[src/rtl/mod_det3_pkg.sv]
// Shared constants, state encoding and helpers for the 3x3 determinant blocks.
// No logic of its own; imported by every determinant module.
// Widths are chosen so that no intermediate cofactor or accumulator value wraps.
package mod_det3_pkg;

    // Datapath widths: 8-bit elements, 17-bit cofactor term, 27-bit accumulator.
    localparam int ELEM_W = 8;
    localparam int T_W    = 17;
    localparam int ACC_W  = 27;
    localparam int PROD_W = ELEM_W + T_W;

    // Matrix has 9 elements; the calculation takes 9 multiply steps.
    localparam int NUM_ELEM = 9;
    localparam int NUM_STEP = 9;
    localparam int CNT_W    = 4;

    localparam logic [CNT_W-1:0] ELEM_FULL = CNT_W'(NUM_ELEM);
    localparam logic [CNT_W-1:0] STEP_LAST = CNT_W'(NUM_STEP - 1);

    // Row-major slot indices a..i.
    localparam int SLOT_A = 0;
    localparam int SLOT_B = 1;
    localparam int SLOT_C = 2;
    localparam int SLOT_D = 3;
    localparam int SLOT_E = 4;
    localparam int SLOT_F = 5;
    localparam int SLOT_G = 6;
    localparam int SLOT_H = 7;
    localparam int SLOT_I = 8;

    // Representable range of the 8-bit result.
    localparam logic signed [ACC_W-1:0] RES_MIN = -27'sd128;
    localparam logic signed [ACC_W-1:0] RES_MAX = 27'sd127;

    typedef enum logic [1:0] {
        ST_IDLE = 2'd0,
        ST_LOAD = 2'd1,
        ST_CALC = 2'd2,
        ST_DONE = 2'd3
    } det_state_t;

    // Sign-extend an element to the multiplier's wide operand.
    function automatic logic signed [T_W-1:0] sext_elem(input logic signed [ELEM_W-1:0] v);
        return {{(T_W - ELEM_W){v[ELEM_W-1]}}, v};
    endfunction

    // True when the exact determinant does not fit in a signed byte.
    function automatic logic res_ovf(input logic signed [ACC_W-1:0] v);
        return (v < RES_MIN) || (v > RES_MAX);
    endfunction

endpackage

[src/rtl/mod_mult_s8x17.sv]
// Signed 8x17 multiplier shared by all calculation steps.
// Latency: purely combinational.
// Backpressure: none; the controller decides when the product is used.
module mod_mult_s8x17
    import mod_det3_pkg::*;
(
    input  logic signed [ELEM_W-1:0] op_a,
    input  logic signed [T_W-1:0]    op_b,
    output logic signed [PROD_W-1:0] prod
);

    // Both operands are signed, so the product is sign-extended to full width.
    assign prod = op_a * op_b;

endmodule

[src/rtl/mod_det3_ctrl.sv]
// 3x3 signed determinant: loads 9 elements, runs 9 multiply steps on one multiplier.
// Latency: out_valid rises 10 edges after the edge that accepts element i.
// Backpressure: in_ready only in IDLE/LOAD; result is held in DONE until out_ready.
module mod_det3_ctrl
    import mod_det3_pkg::*;
(
    input  logic       clk,
    input  logic       rst,
    input  logic       in_valid,
    input  logic [7:0] in_data,
    output logic       in_ready,
    input  logic       abort,
    output logic       out_valid,
    input  logic       out_ready,
    output logic [7:0] resultado,
    output logic       ovf,
    output logic       busy
);

    det_state_t state;
    det_state_t state_nxt;

    logic [CNT_W-1:0] elem_cnt;
    logic [CNT_W-1:0] step_cnt;

    logic signed [ELEM_W-1:0] elem [NUM_ELEM];
    logic signed [T_W-1:0]    t;
    logic signed [ACC_W-1:0]  acc;

    logic signed [T_W-1:0]    t_nxt;
    logic signed [ACC_W-1:0]  acc_nxt;

    logic signed [ELEM_W-1:0] mul_a;
    logic signed [T_W-1:0]    mul_b;
    logic signed [PROD_W-1:0] prod;
    logic signed [T_W-1:0]    prod_t;
    logic signed [ACC_W-1:0]  prod_acc;

    logic             accept;
    logic             cancel;
    logic [CNT_W-1:0] slot_idx;

    // LOAD keeps in_ready low once all 9 slots are filled, giving one
    // turnaround cycle before CALC starts.
    assign in_ready = !rst &&
                      ((state == ST_IDLE) ||
                       ((state == ST_LOAD) && (elem_cnt != ELEM_FULL)));
    assign busy     = (state == ST_LOAD) || (state == ST_CALC);
    assign accept   = in_valid && in_ready;
    // Abort only acts while loading or calculating and wins over an accept.
    assign cancel   = abort && busy;
    assign slot_idx = (state == ST_IDLE) ? '0 : elem_cnt;

    // State register.
    always_ff @(posedge clk or posedge rst) begin
        if (rst) begin
            state <= ST_IDLE;
        end else begin
            state <= state_nxt;
        end
    end

    // Next-state decode.
    always_comb begin
        state_nxt = state;
        case (state)
            ST_IDLE: begin
                if (accept) begin
                    state_nxt = ST_LOAD;
                end
            end
            ST_LOAD: begin
                if (abort) begin
                    state_nxt = ST_IDLE;
                end else if (elem_cnt == ELEM_FULL) begin
                    state_nxt = ST_CALC;
                end
            end
            ST_CALC: begin
                if (abort) begin
                    state_nxt = ST_IDLE;
                end else if (step_cnt == STEP_LAST) begin
                    state_nxt = ST_DONE;
                end
            end
            ST_DONE: begin
                if (out_ready) begin
                    state_nxt = ST_IDLE;
                end
            end
            default: state_nxt = ST_IDLE;
        endcase
    end

    // Element and step counters.
    always_ff @(posedge clk or posedge rst) begin
        if (rst) begin
            elem_cnt <= '0;
            step_cnt <= '0;
        end else if (cancel) begin
            elem_cnt <= '0;
            step_cnt <= '0;
        end else begin
            case (state)
                ST_IDLE: begin
                    step_cnt <= '0;
                    if (accept) begin
                        elem_cnt <= CNT_W'(1);
                    end
                end
                ST_LOAD: begin
                    if (accept) begin
                        elem_cnt <= elem_cnt + CNT_W'(1);
                    end else if (elem_cnt == ELEM_FULL) begin
                        elem_cnt <= '0;
                    end
                end
                ST_CALC: begin
                    if (step_cnt == STEP_LAST) begin
                        step_cnt <= '0;
                    end else begin
                        step_cnt <= step_cnt + CNT_W'(1);
                    end
                end
                default: begin
                    elem_cnt <= elem_cnt;
                    step_cnt <= step_cnt;
                end
            endcase
        end
    end

    // Element slots, written in row-major order as elements are accepted.
    always_ff @(posedge clk or posedge rst) begin
        if (rst) begin
            for (int k = 0; k < NUM_ELEM; k++) begin
                elem[k] <= '0;
            end
        end else if (accept && !cancel) begin
            elem[slot_idx] <= $signed(in_data);
        end
    end

    // Operand selection for the shared multiplier, one product per step.
    always_comb begin
        mul_a = '0;
        mul_b = '0;
        case (step_cnt)
            4'd0: begin mul_a = elem[SLOT_E]; mul_b = sext_elem(elem[SLOT_I]); end
            4'd1: begin mul_a = elem[SLOT_F]; mul_b = sext_elem(elem[SLOT_H]); end
            4'd2: begin mul_a = elem[SLOT_A]; mul_b = t;                       end
            4'd3: begin mul_a = elem[SLOT_D]; mul_b = sext_elem(elem[SLOT_I]); end
            4'd4: begin mul_a = elem[SLOT_F]; mul_b = sext_elem(elem[SLOT_G]); end
            4'd5: begin mul_a = elem[SLOT_B]; mul_b = t;                       end
            4'd6: begin mul_a = elem[SLOT_D]; mul_b = sext_elem(elem[SLOT_H]); end
            4'd7: begin mul_a = elem[SLOT_E]; mul_b = sext_elem(elem[SLOT_G]); end
            4'd8: begin mul_a = elem[SLOT_C]; mul_b = t;                       end
            default: begin mul_a = '0; mul_b = '0; end
        endcase
    end

    mod_mult_s8x17 u_mult (
        .op_a (mul_a),
        .op_b (mul_b),
        .prod (prod)
    );

    // Element-by-element products always fit in t; cofactor products need the full width.
    assign prod_t   = prod[T_W-1:0];
    assign prod_acc = {{(ACC_W - PROD_W){prod[PROD_W-1]}}, prod};

    // Per-step update of the 2x2 minor (t) and the cofactor expansion (acc).
    always_comb begin
        t_nxt   = t;
        acc_nxt = acc;
        case (step_cnt)
            4'd0, 4'd3, 4'd6: t_nxt   = prod_t;
            4'd1, 4'd4, 4'd7: t_nxt   = t - prod_t;
            4'd2:             acc_nxt = prod_acc;
            4'd5:             acc_nxt = acc - prod_acc;
            4'd8:             acc_nxt = acc + prod_acc;
            default: begin
                t_nxt   = t;
                acc_nxt = acc;
            end
        endcase
    end

    // Working registers, advanced only while calculating.
    always_ff @(posedge clk or posedge rst) begin
        if (rst) begin
            t   <= '0;
            acc <= '0;
        end else if (cancel) begin
            t   <= '0;
            acc <= '0;
        end else if (state == ST_CALC) begin
            t   <= t_nxt;
            acc <= acc_nxt;
        end
    end

    // Result capture on the final step; held through DONE and after, until the next result.
    always_ff @(posedge clk or posedge rst) begin
        if (rst) begin
            resultado <= '0;
            ovf       <= 1'b0;
            out_valid <= 1'b0;
        end else if ((state == ST_CALC) && !abort && (step_cnt == STEP_LAST)) begin
            resultado <= acc_nxt[7:0];
            ovf       <= res_ovf(acc_nxt);
            out_valid <= 1'b1;
        end else if ((state == ST_DONE) && out_ready) begin
            out_valid <= 1'b0;
        end
    end

endmodule

[config.mk]
export PLATFORM = asap7
export DESIGN_NAME = mod_det3_ctrl
export DESIGN_NICKNAME = d
export VERILOG_FILES = /design/src/rtl/mod_det3_pkg.sv /design/src/rtl/mod_mult_s8x17.sv /design/src/rtl/mod_det3_ctrl.sv
export SDC_FILE = /design/constraint.sdc
export NUM_CORES = 1
export LEC_CHECK = 0
export BUFFER_PORTS_ARGS = -buffer_cell BUFx3_ASAP7_75t_R
export CORE_AREA = 1 1 29.3 29.5
export CORNER = WC
export CTS_BUF_LIST = BUFx2_ASAP7_75t_R
export DETAILED_ROUTE_END_ITERATION = 6
export DIE_AREA = 0 0 30.3 30.5
export HOLD_SLACK_MARGIN = 3.0
export PLACE_DENSITY = 0.45
export SLEW_MARGIN = 5
export SYNTH_ARGS = -nofsm -noshare
export SYNTH_HDL_FRONTEND = slang
export SYNTH_SLANG_ARGS = --single-unit
[constraint.sdc]
# times in ps, capacitances in fF
create_clock -name clk -period 2620 [get_ports clk]
set_input_delay 262 -clock clk [delete_from_list [all_inputs] [get_ports clk]]
set_output_delay 262 -clock clk [all_outputs]
set_load 2 [all_outputs]
After elaboration in Yosys (flattened, before gate mapping)
Cells that the tools add are included.
- add/sub/neg operators: 5
- multipliers: 1
- div/mod/pow operators: 0
- magnitude comparators: 4
- equality and inequality tests: 19
- shifts and indexed selects: 0
- multiplexer cells: 29
- bitwise logic cells: 1
- reduce and logical (&&, ||, !) cells: 34
- operator list (operator ; count):
    case mux 27 bit (3 select lines) ; 1
    bitwise mux 72 bit ; 1
    case mux 17 bit (4 select lines) ; 1
    two-way mux 27 bit ; 2
    case mux 8 bit (6 select lines) ; 1
    two-way mux 17 bit ; 2
    case mux 17 bit (2 select lines) ; 1
    demux 8 bit (select 4 bit) ; 1
    two-way mux 4 bit ; 7
    adder 27 x 25 -> 27 bit ; 1
    > comparator 27 x 8 -> 1 bit (second input constant) ; 1
    less-than comparator 27 x 8 -> 1 bit (second input constant) ; 1
    subtractor 27 x 25 -> 27 bit ; 1
    multiplier 8 x 17 -> 25 bit ; 1
    subtractor 17 bit ; 1
    == test 4 x 3 -> 1 bit (second input constant) ; 4
    case mux 4 bit (2 select lines) ; 2
    two-way mux 2 bit ; 6
    OR reduction 2 bit ; 6
    logical AND 1 bit ; 9
    nonzero test 3 bit ; 3
    OR reduction 3 bit ; 3
    adder 4 x 1 -> 4 bit (second input constant) ; 2
    == test 4 x 2 -> 1 bit (second input constant) ; 2
    23 further kinds ; 33
- bits in registers: 136
- bits in latches: 0
- bits in writable memories: 0
- bits in read-only memories: 0
- output and inout bits: 12
- logic and storage cells: 110
- memories kept: 0

Longest topological paths before layout
Gate-level depths: netlist of the first run.
- depth in word-level cells: 8
- mapped depth: 41
- mapped depth without buffers: 36

By module
Synthesis of the first run repeated with hierarchy kept, for this count alone.
- cell total of the unflattened synthesis: 2100
- area, all modules: 258.328 um^2
- modules (own cells, without submodules) (module ; times used ; cells an instance ; area an instance (um^2)):
    mod_det3_ctrl ; 1 ; 1447 ; 188.884
    mod_mult_s8x17 ; 1 ; 653 ; 69.445

Worst setup path after synthesis of the first run
Ideal clock, no wire load.
- path kind: register to register
- from: register step_cnt[2]
- to: register ovf
- setup time: 11.0 ps
- arrival: 2069.1 ps
- path slack: 539.9 ps
- cell stages (with the launch flop): 41
- path buffers: 5
- period minus slack after synthesis: 2080.1 ps
- path through: DFFASRHQNx1 BUFx3 NAND2x1 OR3x1 BUFx2 AND3x1 BUFx2 BUFx2 OAI21x1 NAND2x1 XNOR2x2 FAx1 XOR2x2 FAx1 OR2x2 OR3x1 INVx2 FAx1 [... 5 more ...] NAND2x1 XNOR2x2 INVx1 AND3x1 AND5x1 AND5x1 AO21x1 XNOR2x2 XNOR2x2 OR2x2 OR4x1 OA211x2 BUFx2 OA21x2 OR4x1 AO21x1 OR5x1 AO31x2
- cells in the longest elaborated chain, start to end: 8
- ends and longest elaborated chain (element ; line ; source):
    start: declaration ; mod_det3_ctrl.sv:24 ; logic [CNT_W-1:0] step_cnt;
    start signal: assignment ; mod_det3_ctrl.sv:122 ; step_cnt <= step_cnt + CNT_W'(1);
    start signal: assignment ; mod_det3_ctrl.sv:127 ; step_cnt <= step_cnt;
    == test 4 bit, or another cell as far along ; mod_det3_ctrl.sv:148, mod_det3_ctrl.sv:176, mod_det3_ctrl.sv:209 ;
    OR reduction 3 bit (no source line) or OR reduction 2 bit (tied branches) ; - ;
    case mux 17 bit (4 select lines) or case mux 8 bit (6 select lines) (tied branches) ; mod_det3_ctrl.sv:148 ; case (step_cnt)
    multiplier 8 x 17 -> 25 bit ; mod_mult_s8x17.sv:13 ; assign prod = op_a * op_b;
    adder 27 x 25 -> 27 bit or subtractor 27 x 25 -> 27 bit (tied branches) ; mod_det3_ctrl.sv:181, mod_det3_ctrl.sv:180 ;
    case mux 27 bit (3 select lines) ; mod_det3_ctrl.sv:176 ; case (step_cnt)
    less-than comparator 27 x 8 -> 1 bit or > comparator 27 x 8 -> 1 bit (tied branches) ; mod_det3_pkg.sv:49 ; return (v < RES_MIN) || (v > RES_MAX);
    logical OR 1 bit ; mod_det3_pkg.sv:49 ;
    end signal: assignment ; mod_det3_ctrl.sv:211 ; ovf <= res_ovf(acc_nxt);
    end: declaration ; mod_det3_ctrl.sv:16 ; output logic ovf,
Parallel ways exist; a longest one is shown, timed or not.
A chain may end at the register's enable or synchronous reset.

Worst setup path after layout of the first run
- from: register step_cnt[3]
- to: register ovf
The elaborated chain is that of the path after synthesis.

==> results of run 1 <==
==> through the flow <==
stage                     instances  setup WS (ps)
after floorplan                2028            540
after global placement         2219            308
after detailed placement       2219            283
after CTS                      2251            275
after global routing           2251            178
final                          2251            274
==> cell type report <==
| cell class | instances | area (sq um) |
|---|---|---|
| clock buffers | 20 | 1.46 |
| clock inverters | 12 | 1.56 |
| well taps | 263 | 7.67 |
| flip-flops and latches | 136 | 51.6 |
| inverters | 254 | 11.2 |
| repair buffers | 49 | 4.04 |
| tie cells | 136 | 5.95 |
| fillers | 3837 | 552 |
| multi-input cells | 1381 | 165 |
==> cells in the mapped netlist (18+ instances only) <==
cell type / instances / share of area [%]
AND2x2: 138 / 5.1
AND3x1: 69 / 2.5
AND4x1: 19 / 0.82
AO21x1: 76 / 2.8
AO32x1: 18 / 0.89
AOI21x1: 31 / 1.5
BUFx2: 112 / 3.4
DFFASRHQNx1: 136 / 22
FAx1: 112 / 9.6
INVx1: 253 / 4.7
MAJx2: 40 / 2.2
NAND2x1: 162 / 6.0
NOR2x1: 54 / 2.0
OA211x2: 30 / 1.5
OA21x2: 144 / 6.2
OAI21x1: 45 / 2.2
OAI22x1: 45 / 2.8
OR2x2: 41 / 1.5
OR3x1: 59 / 2.2
OR4x1: 36 / 1.6
XNOR2x2: 80 / 5.4
XOR2x2: 44 / 3.0
==> kinds of logic (layout without fill, tap and decap cells) <==
kind of cell | after synthesis | in the layout | synth area share [%]
AOI/OAI and AO/OA | 487 | 487 | 25.3
xor gates and xnor gates | 124 | 124 | 8.39
adders and majority gates | 152 | 152 | 11.9
buffers and inverters | 375 | 335 | 8.56
DFF | 136 | 136 | 21.8
other | 1 | 136 | 0.0185
and+or+nand+nor | 618 | 618 | 24.1
==> routing by layer <==
layer | vias up | global-route usage, %
M2 | 10100 | 18.1
M6 | 0 | 0
M4 | 63 | 1.38
M7 | - | 0
M3 | 668 | 16.7
M5 | 0 | 1.22
M1 | 6217 | -
==> registers in the layout, indices dropped and copies added (netlist names) <==
signal,flops
acc,27
elem_cnt,4
t,17
ovf,1
step_cnt,4
out_valid,1
elem,72
state,2
resultado,8
==> worst max-delay path, delay by kind of cell (launching register included) <==
kind,cells,cell delay (ps)
adder cells (fa/ha/maj),4,272
AND/OR/NAND/NOR,15,862
AO/OA/AOI/OAI,8,454
flip-flops,1,97
XOR/XNOR,4,254
buffers and inverters,6,389
==> how the worst max path moves through the flow <==
stage           startpoint   to  slack (ps)  cells after the start
3_3_place_gp   step_cnt[1]  ovf         308                     35
2_1_floorplan  step_cnt[2]  ovf         540                     40
5_1_grt        step_cnt[3]  ovf         178                     37
3_5_place_dp   step_cnt[3]  ovf         283                     37
4_1_cts        step_cnt[3]  ovf         275                     37
6_report       step_cnt[3]  ovf         274                     37
==> results.md, run 1 <==
- Clock Pin Slew Worst Setup and Hold Paths: roughly 64 ps
- Sequential-to-total area share from yosys stat: a little over a fifth
- Hold buffer count at cts: 0
- Tcrit/Tclk final: approximately nine tenths
- Mapped Cells: between 1500 and 2000
- Via Count: between 15000 and 20000
- Setup TNS: 0 ps
- R2r worst-path depth: 37
- Layout Nets: 2100
- Synth cell types: 46
- Max-Cap Viols: 0
- Fin. max-slew vios: 0
- RSZ-0062 raised after global routing: false
- Hold Path Depth: 1
- Hold WS: 81.1 ps
- Synth async-reset ratio: 100%
- Arrival @ worst endpoint: 2498 ps
- Share of layout cells above drive strength 1: roughly a third
- Reg-to-reg slack, setup: 274 ps
- Die area: roughly 920 sq um
- Core footprint: 801 sq um
- Worst path max stage delay: roughly 140 ps
- DRT Pass-1 Iters: 4
- CTS resizes: 0
- Clock tree buffer depth: 2
- Endpoints failing setup: 0
- Port bufs: 24
- Hold Startpoint: out_valid
- Chip Height: about 31 um
- Root Buffer: BUFx2
- Initial core utilization: 29.6%
- Mapped Area: around 240 sq um
- Placed cell area: 246 sq um
- GR Util All Layers: 7.77%
- GPL Wtd Cong: between 0.5 and 0.6
- Commonest non-fill, non-tap cell in the layout: INVx1
- Drt wl/cell: 2.61 um
- Yosys reg bits: about 140
- Antenna cell count: 0
- Crit path required time: 2772 ps
- Worst Hold End: out_valid
- Gr ovfl total: 0
- Most used DFF post-synth: DFFASRHQNx1
- Initial DRC count: between 300 and 400
- CTS tree: done
- First-pass GRT wire length: about 9000 um
- Ports: 25
- Worst setup path class: flip-flop to flip-flop
- Crit. End Element: flip-flop
- Via/cell ratio: approximately 7.6
- Max FO, Critical Path: 22
- Wl on M2: between 2000 and 2500 um
- CTS sink count: ~140
- Tmin final: between 2000 and 2500 ps
- Top layer in use: M5
- Reg2reg start: step_cnt[3]
- Post-CTS setup buffers: 0
- Final Hold Viols: 0
- Slew HR: about 17%
- Synth Warn #: 1
- Worst path slowest cell: INVx1
- Row count: approximately 110
- Number of CTS-inserted buffers: 17
- M4 wire length: around 310 um
- M3 wire len: slightly above 3000 um
- Final Core Density: about 31%
- ANT nets after route: 0
- Worst hold path type: flip-flop to flip-flop
- Max Freq: between 0.4 and 0.5 GHz
- Area Growth Syn to Fin: 4.86%
- Drt total wl: just under 6000 um
- Design Area, Final: 249 sq um
- Max H-tree Level: 4
- Most frequent cells in the layout: 252 x INVx1, 162 x NAND2x1, 144 x OA21x2, 138 x AND2x2
- CP startpoint kind: flip-flop
- Worst r2r dst: ovf
- Synthesized area per cell: approximately 0.13 sq um
- Run status: completed
- Vias in the first global route: 15800
- Die Wd: between 30 and 40 um
- Actual slew at the worst max-slew pin: around 270 ps
- HPWL Detailed: around 4600 um
- Residual DRC: 0
- Clock Skews: around 20 ps
- Clock Latency Late Sink: ~160 ps
- Largest net degree at the start of global routing: between 60 and 70
Power of run 1 is not shown: default switching activity piles up to over one toggle a cycle in this logic, so the estimate is an artifact.
==> run 2, diff against run 1 <==
--- a/config.mk
+++ b/config.mk
@@ -6,13 +6,14 @@
 export NUM_CORES = 1
 export LEC_CHECK = 0
 export BUFFER_PORTS_ARGS = -buffer_cell BUFx3_ASAP7_75t_R
-export CORE_AREA = 1 1 29.3 29.5
+export CORE_AREA = 1 1 21.4 21.6
 export CORNER = WC
 export CTS_BUF_LIST = BUFx2_ASAP7_75t_R
+export CTS_CLUSTER_DIAMETER = 5
 export DETAILED_ROUTE_END_ITERATION = 6
-export DIE_AREA = 0 0 30.3 30.5
+export DIE_AREA = 0 0 22.4 22.6
 export HOLD_SLACK_MARGIN = 3.0
-export PLACE_DENSITY = 0.45
+export PLACE_DENSITY = 0.75
 export SLEW_MARGIN = 5
 export SYNTH_ARGS = -nofsm -noshare
 export SYNTH_HDL_FRONTEND = slang
==> run 2 against run 1 <==
  * First-iteration DRC count up 44%
  * Cell area down 1.5%
  * Sequential share of layout area up 0.32 points
  * Wire length down 14%
  * Maximum frequency down 1.7%
  * Flip-flop and latch count unchanged
  * Register-to-register slack worse by 40 ps
  * Clock skew down 2.3 ps
  * Global-route usage up 4.3 points
  * Count of clock-buffer cells in the layout down 2
==> results.md, run 2 (synthesized netlist as in run 1, its figures left out) <==
- M4 wire length: around 460 um
- Initial core utilization: a little under three fifths
- Clock Latency Late Sink: 141 ps
- Commonest non-fill, non-tap cell in the layout: INVx1
- CTS resizes: 0
- Ports: 25
- Number of CTS-inserted buffers: 17
- Chip Height: between 20 and 25 um
- Worst r2r dst: ovf
- R2r worst-path depth: 38
- Slew HR: 16.1%
- Setup TNS: 0 ps
- Worst path max stage delay: roughly 130 ps
- Final Hold Viols: 0
- Multi-input gate area: between 150 and 200 sq um
- GPL Wtd Cong: 0.590
- Fin. max-slew vios: 0
- Root Buffer: BUFx2
- Max FO, Critical Path: 27
- Clock tree buffer depth: 2
- Wl on M2: ~1600 um
- Via Count: around 17000
- Hold Path Depth: 1
- Run status: completed
- Residual DRC: 0
- DRT Pass-1 Iters: 5
- Crit path required time: 2756 ps
- Worst setup path class: flip-flop to flip-flop
- Critical Path Sink: ovf
- Share of layout cells above drive strength 1: around 33%
- Max Freq: approximately 0.42 GHz
- Largest register FFs: 72
- M3 wire len: about 2900 um
- Max H-tree Level: 4
- CTS sink count: about 140
- CTS tree: done
- Drt total wl: 5030 um
- Reg-to-reg slack, setup: between 200 and 250 ps
- Port bufs: 24
- Vias in the first global route: ~16000
- Clock Pin Slew Worst Setup and Hold Paths: 71 ps
- Endpoints failing setup: 0
- GR Util All Layers: between 10% and 20%
- Tcrit/Tclk final: roughly nine tenths
- Register area: about 52 sq um
- ANT nets after route: 0
- Reg2reg start: step_cnt[1]
- Drt wl/cell: 2.36 um
- Via/cell ratio: 8.08
- Worst hold path type: flip-flop to flip-flop
- Tmin final: about 2400 ps
- Row count: 76
- Clock Skews: roughly 18 ps
- Top flop regs: elem: 72 flops, acc: 27 flops, t: 17 flops
- Post-CTS setup buffers: 0
- First-pass GRT wire length: 8010 um
- Crit. End Element: flip-flop
- Max-Cap Viols: 0
- Actual slew at the worst max-slew pin: approximately 270 ps
- Initial DRC count: about 480
- Worst path slowest cell: INVx1
- HPWL Detailed: 3930 um
- Most frequent cells in the layout: 252 x INVx1, 162 x NAND2x1, 144 x OA21x2, 138 x AND2x2
- Top reg by flops: elem
- Die area: a little over 500 sq um
- Gr ovfl total: 0
- Arrival @ worst endpoint: 2523 ps
- Hold buffer count at cts: 0
- Layout Nets: 2094
- Die Wd: about 22 um
- Antenna cell count: 0
- Largest net degree at the start of global routing: 63
- Area Growth Syn to Fin: 3.25%
- RSZ-0062 raised after global routing: false
- Crit path from: step_cnt[1]
- Core footprint: 418 sq um
- # fillers: 2206
- CP startpoint kind: flip-flop
==> run 2: routing by layer <==
metal,share of wire (%),vias to the layer above,GRT usage (%)
M1,-,6204,-
M3,58,1001,28.8
M2,32,9963,25.7
M7,0,-,0
M6,0,0,0
M4,9.1,64,1.91
M5,1.0,0,1.42
==> run 2: metrics by stage <==
| stage | worst slack, ps | std cells | instance area (sq um) | hold slack, ps | util [%] |
|---|---|---|---|---|---|
| after floorplan | 540 | 2028 | 243 | 80.0 | - |
| after global placement | 278 | 2102 | 242 | 82.9 | 57.9 |
| after detailed placement | 258 | 2102 | 242 | 84.2 | 57.9 |
| after CTS | 248 | 2133 | 245 | 82.0 | 58.6 |
| after global routing | 152 | 2133 | 245 | 84.1 | 58.6 |
| final | 234 | 2133 | 245 | 80.9 | 58.6 |
==> run 2: final cells by class <==
cell class	instances	area share, %
tie	136	2.43
timing repair buffer	43	1.44
inverter	254	4.56
sequential	136	21.1
multi-input combinational	1381	67.5
clock inverter	13	0.667
tap	152	1.81
clock buffer	18	0.536
==> run 2: critical path: cells and delay by family (launching register included) <==
family                     cells  cell delay, ps
and+or+nand+nor               15             816
buffers and inverters          7             488
AOI/OAI and AO/OA              8             448
adders and majority gates      4             268
xor gates and xnor gates       4             254
DFF                            1              98
==> run 2: worst min path at each step <==
stage                          from        end  slack [ps]
after global routing      out_valid  out_valid          84
after detailed placement  out_valid  out_valid          84
after global placement    out_valid  out_valid          83
after floorplan           out_valid  out_valid          80
after CTS                 out_valid  out_valid          82
final                     out_valid  out_valid          81
Power of run 2 is left out for the same reason.
==> run 3, diff against run 2 <==
==> constraint.sdc (replaced) <==
# times in ps, capacitances in fF
create_clock -name clk -period 2360 [get_ports clk]
set_input_delay 236 -clock clk [delete_from_list [all_inputs] [get_ports clk]]
set_output_delay 236 -clock clk [all_outputs]
set_load 2 [all_outputs]
==> run 3 against run 2 <==
  * Critical path depth shrank 3
  * Cell area grew 0.14%
  * Via count grew 1.1%
  * Clock skew shrank 1.4 ps
  * Highest routed layer unchanged
==> results.md, run 3 (synthesized netlist as in run 1, its figures left out) <==
- Clock Skews: between 15 and 20 ps
- Chip Height: 22.6 um
- Port bufs: 24
- Hold Path Depth: 1
- Crit. End Element: flip-flop
- R2r worst-path depth: 35
- Tcrit/Tclk final: 94.8%
- Reg2reg start: step_cnt[2]
- Via Count: 17400
- Number of CTS-inserted buffers: 17
- Reg-to-reg slack, setup: 124 ps
- Ports: 25
- Arrival @ worst endpoint: about 2400 ps
- Worst Hold End: out_valid
- Post-CTS setup buffers: 0
- Run status: completed
- ANT nets after route: 0
- Worst path max stage delay: roughly 150 ps
- Vias in the first global route: 16000
- Drt wl/cell: around 2.4 um
- Fin cells: roughly 2100
- Residual DRC: 0
- Clock tree buffer depth: 2
- Max FO, Critical Path: 17
- Initial core utilization: between 50% and 60%
- Hold Startpoint: out_valid
- Fin. max-slew vios: 0
- # fillers: 2155
- Max Freq: ~0.45 GHz
- Crit. path cell count: 35
- Max-Cap Viols: 0
- Largest net degree at the start of global routing: 62
- Die Wd: roughly 22 um
- GPL Wtd Cong: about 0.6
- Die area: 506 sq um
- Via/cell ratio: slightly above 8
- Worst setup path class: flip-flop to flip-flop
- Row count: between 70 and 80
- Final Hold Viols: 0
- CP delay by family, top: simple AND/OR/NAND/NOR gates
- Commonest non-fill, non-tap cell in the layout: INVx1
- CP startpoint kind: flip-flop
- CTS tree: done
- GR Util All Layers: about an eighth
- Crit path required time: about 2500 ps
- WP buf/inv: 4
- Root Buffer: BUFx2
- Most frequent cells in the layout: 252 x INVx1, 162 x NAND2x1, 144 x OA21x2, 138 x AND2x2
- Worst r2r dst: ovf
- Antenna cell count: 0
- Initial DRC count: between 400 and 500
- Area Growth Syn to Fin: 3.39%
- Layout Nets: 2100
- Top flop regs: elem: 72 flops, acc: 27 flops, t: 17 flops
- Clock Pin Slew Worst Setup and Hold Paths: around 59 ps
- Core footprint: roughly 420 sq um
- RSZ-0062 raised after global routing: false
- HPWL Detailed: around 4000 um
- DRT Pass-1 Iters: 4
- Max H-tree Level: 4
- First-pass GRT wire length: between 8000 and 9000 um
- Drt total wl: approximately 5000 um
- Worst hold path type: flip-flop to flip-flop
- Most frequent CP cell: XNOR2x2
- Worst path slowest cell: AND3x1
- CTS resizes: 0
- Hold buffer count at cts: 0
- Share of layout cells above drive strength 1: between 30% and 40%
- Placed cell count: around 2100
- Setup TNS: 0 ps
- Gr ovfl total: 0
- CTS sink count: between 100 and 150
- Tmin final: 2236 ps
- Endpoints failing setup: 0
- Actual slew at the worst max-slew pin: ~290 ps
- Clock Latency Late Sink: 145 ps
- Slew HR: 8.93%
- Top reg by flops: elem
- Largest register FFs: 72
run 3: cell types whose count changed in the layout (fill, tap and decap cells not counted), sizes merged:
cell	before	now
BUF	61	68
CKINVDC	2	1
INV	265	266
run 3: per-stage QoR:
stage | area (sq um) | util (%) | hold WS [ps] | setup WS, ps
final | 245 | 58.7 | 81.2 | 124
after global routing | 245 | 58.7 | 82.9 | 54.8
after CTS | 245 | 58.7 | 81.4 | 142
after floorplan | 243 | - | 80.0 | 280
after global placement | 242 | 58.0 | 82.8 | 175
after detailed placement | 242 | 58.0 | 83.4 | 148
run 3: how the worst max path moves through the flow:
stage                      from  end  slack, ps
CTS                 step_cnt[2]  ovf        142
global route        step_cnt[2]  ovf         55
floorplan           step_cnt[2]  ovf        280
global placement    step_cnt[2]  ovf        175
finish              step_cnt[2]  ovf        124
detailed placement  step_cnt[2]  ovf        148
run 3: area by class of cell:
type	instances	area [sq um]	share of cell area (%)
sequential	136	51.6	21.0
clock buffer	19	1.39	0.565
tie	136	5.95	2.43
multi-input combinational	1381	165	67.4
inverter	254	11.2	4.56
tap	152	4.43	1.81
timing repair buffer	49	3.98	1.62
clock inverter	13	1.44	0.589
run 3: per-layer routing:
layer / GRT usage (%) / wire length (um) / vias up
M5: 2.28 / 114 / 0
M4: 2.38 / 514 / 98
M6: 0 / 0 / 0
M3: 27.9 / 2820 / 1185
M1: - / - / 6217
M2: 27.6 / 1710 / 9913
M7: 0 / 0 / -
run 3: worst reg2reg max path: cells and delay by family, from the launching register on:
family | cells | stage delay [ps]
simple gates | 14 | 913
compound gates | 8 | 409
xor+xnor | 5 | 318
fa+ha+maj | 4 | 270
buf+inv | 4 | 192
flops | 1 | 134
Power of run 3 is left out for the same reason.
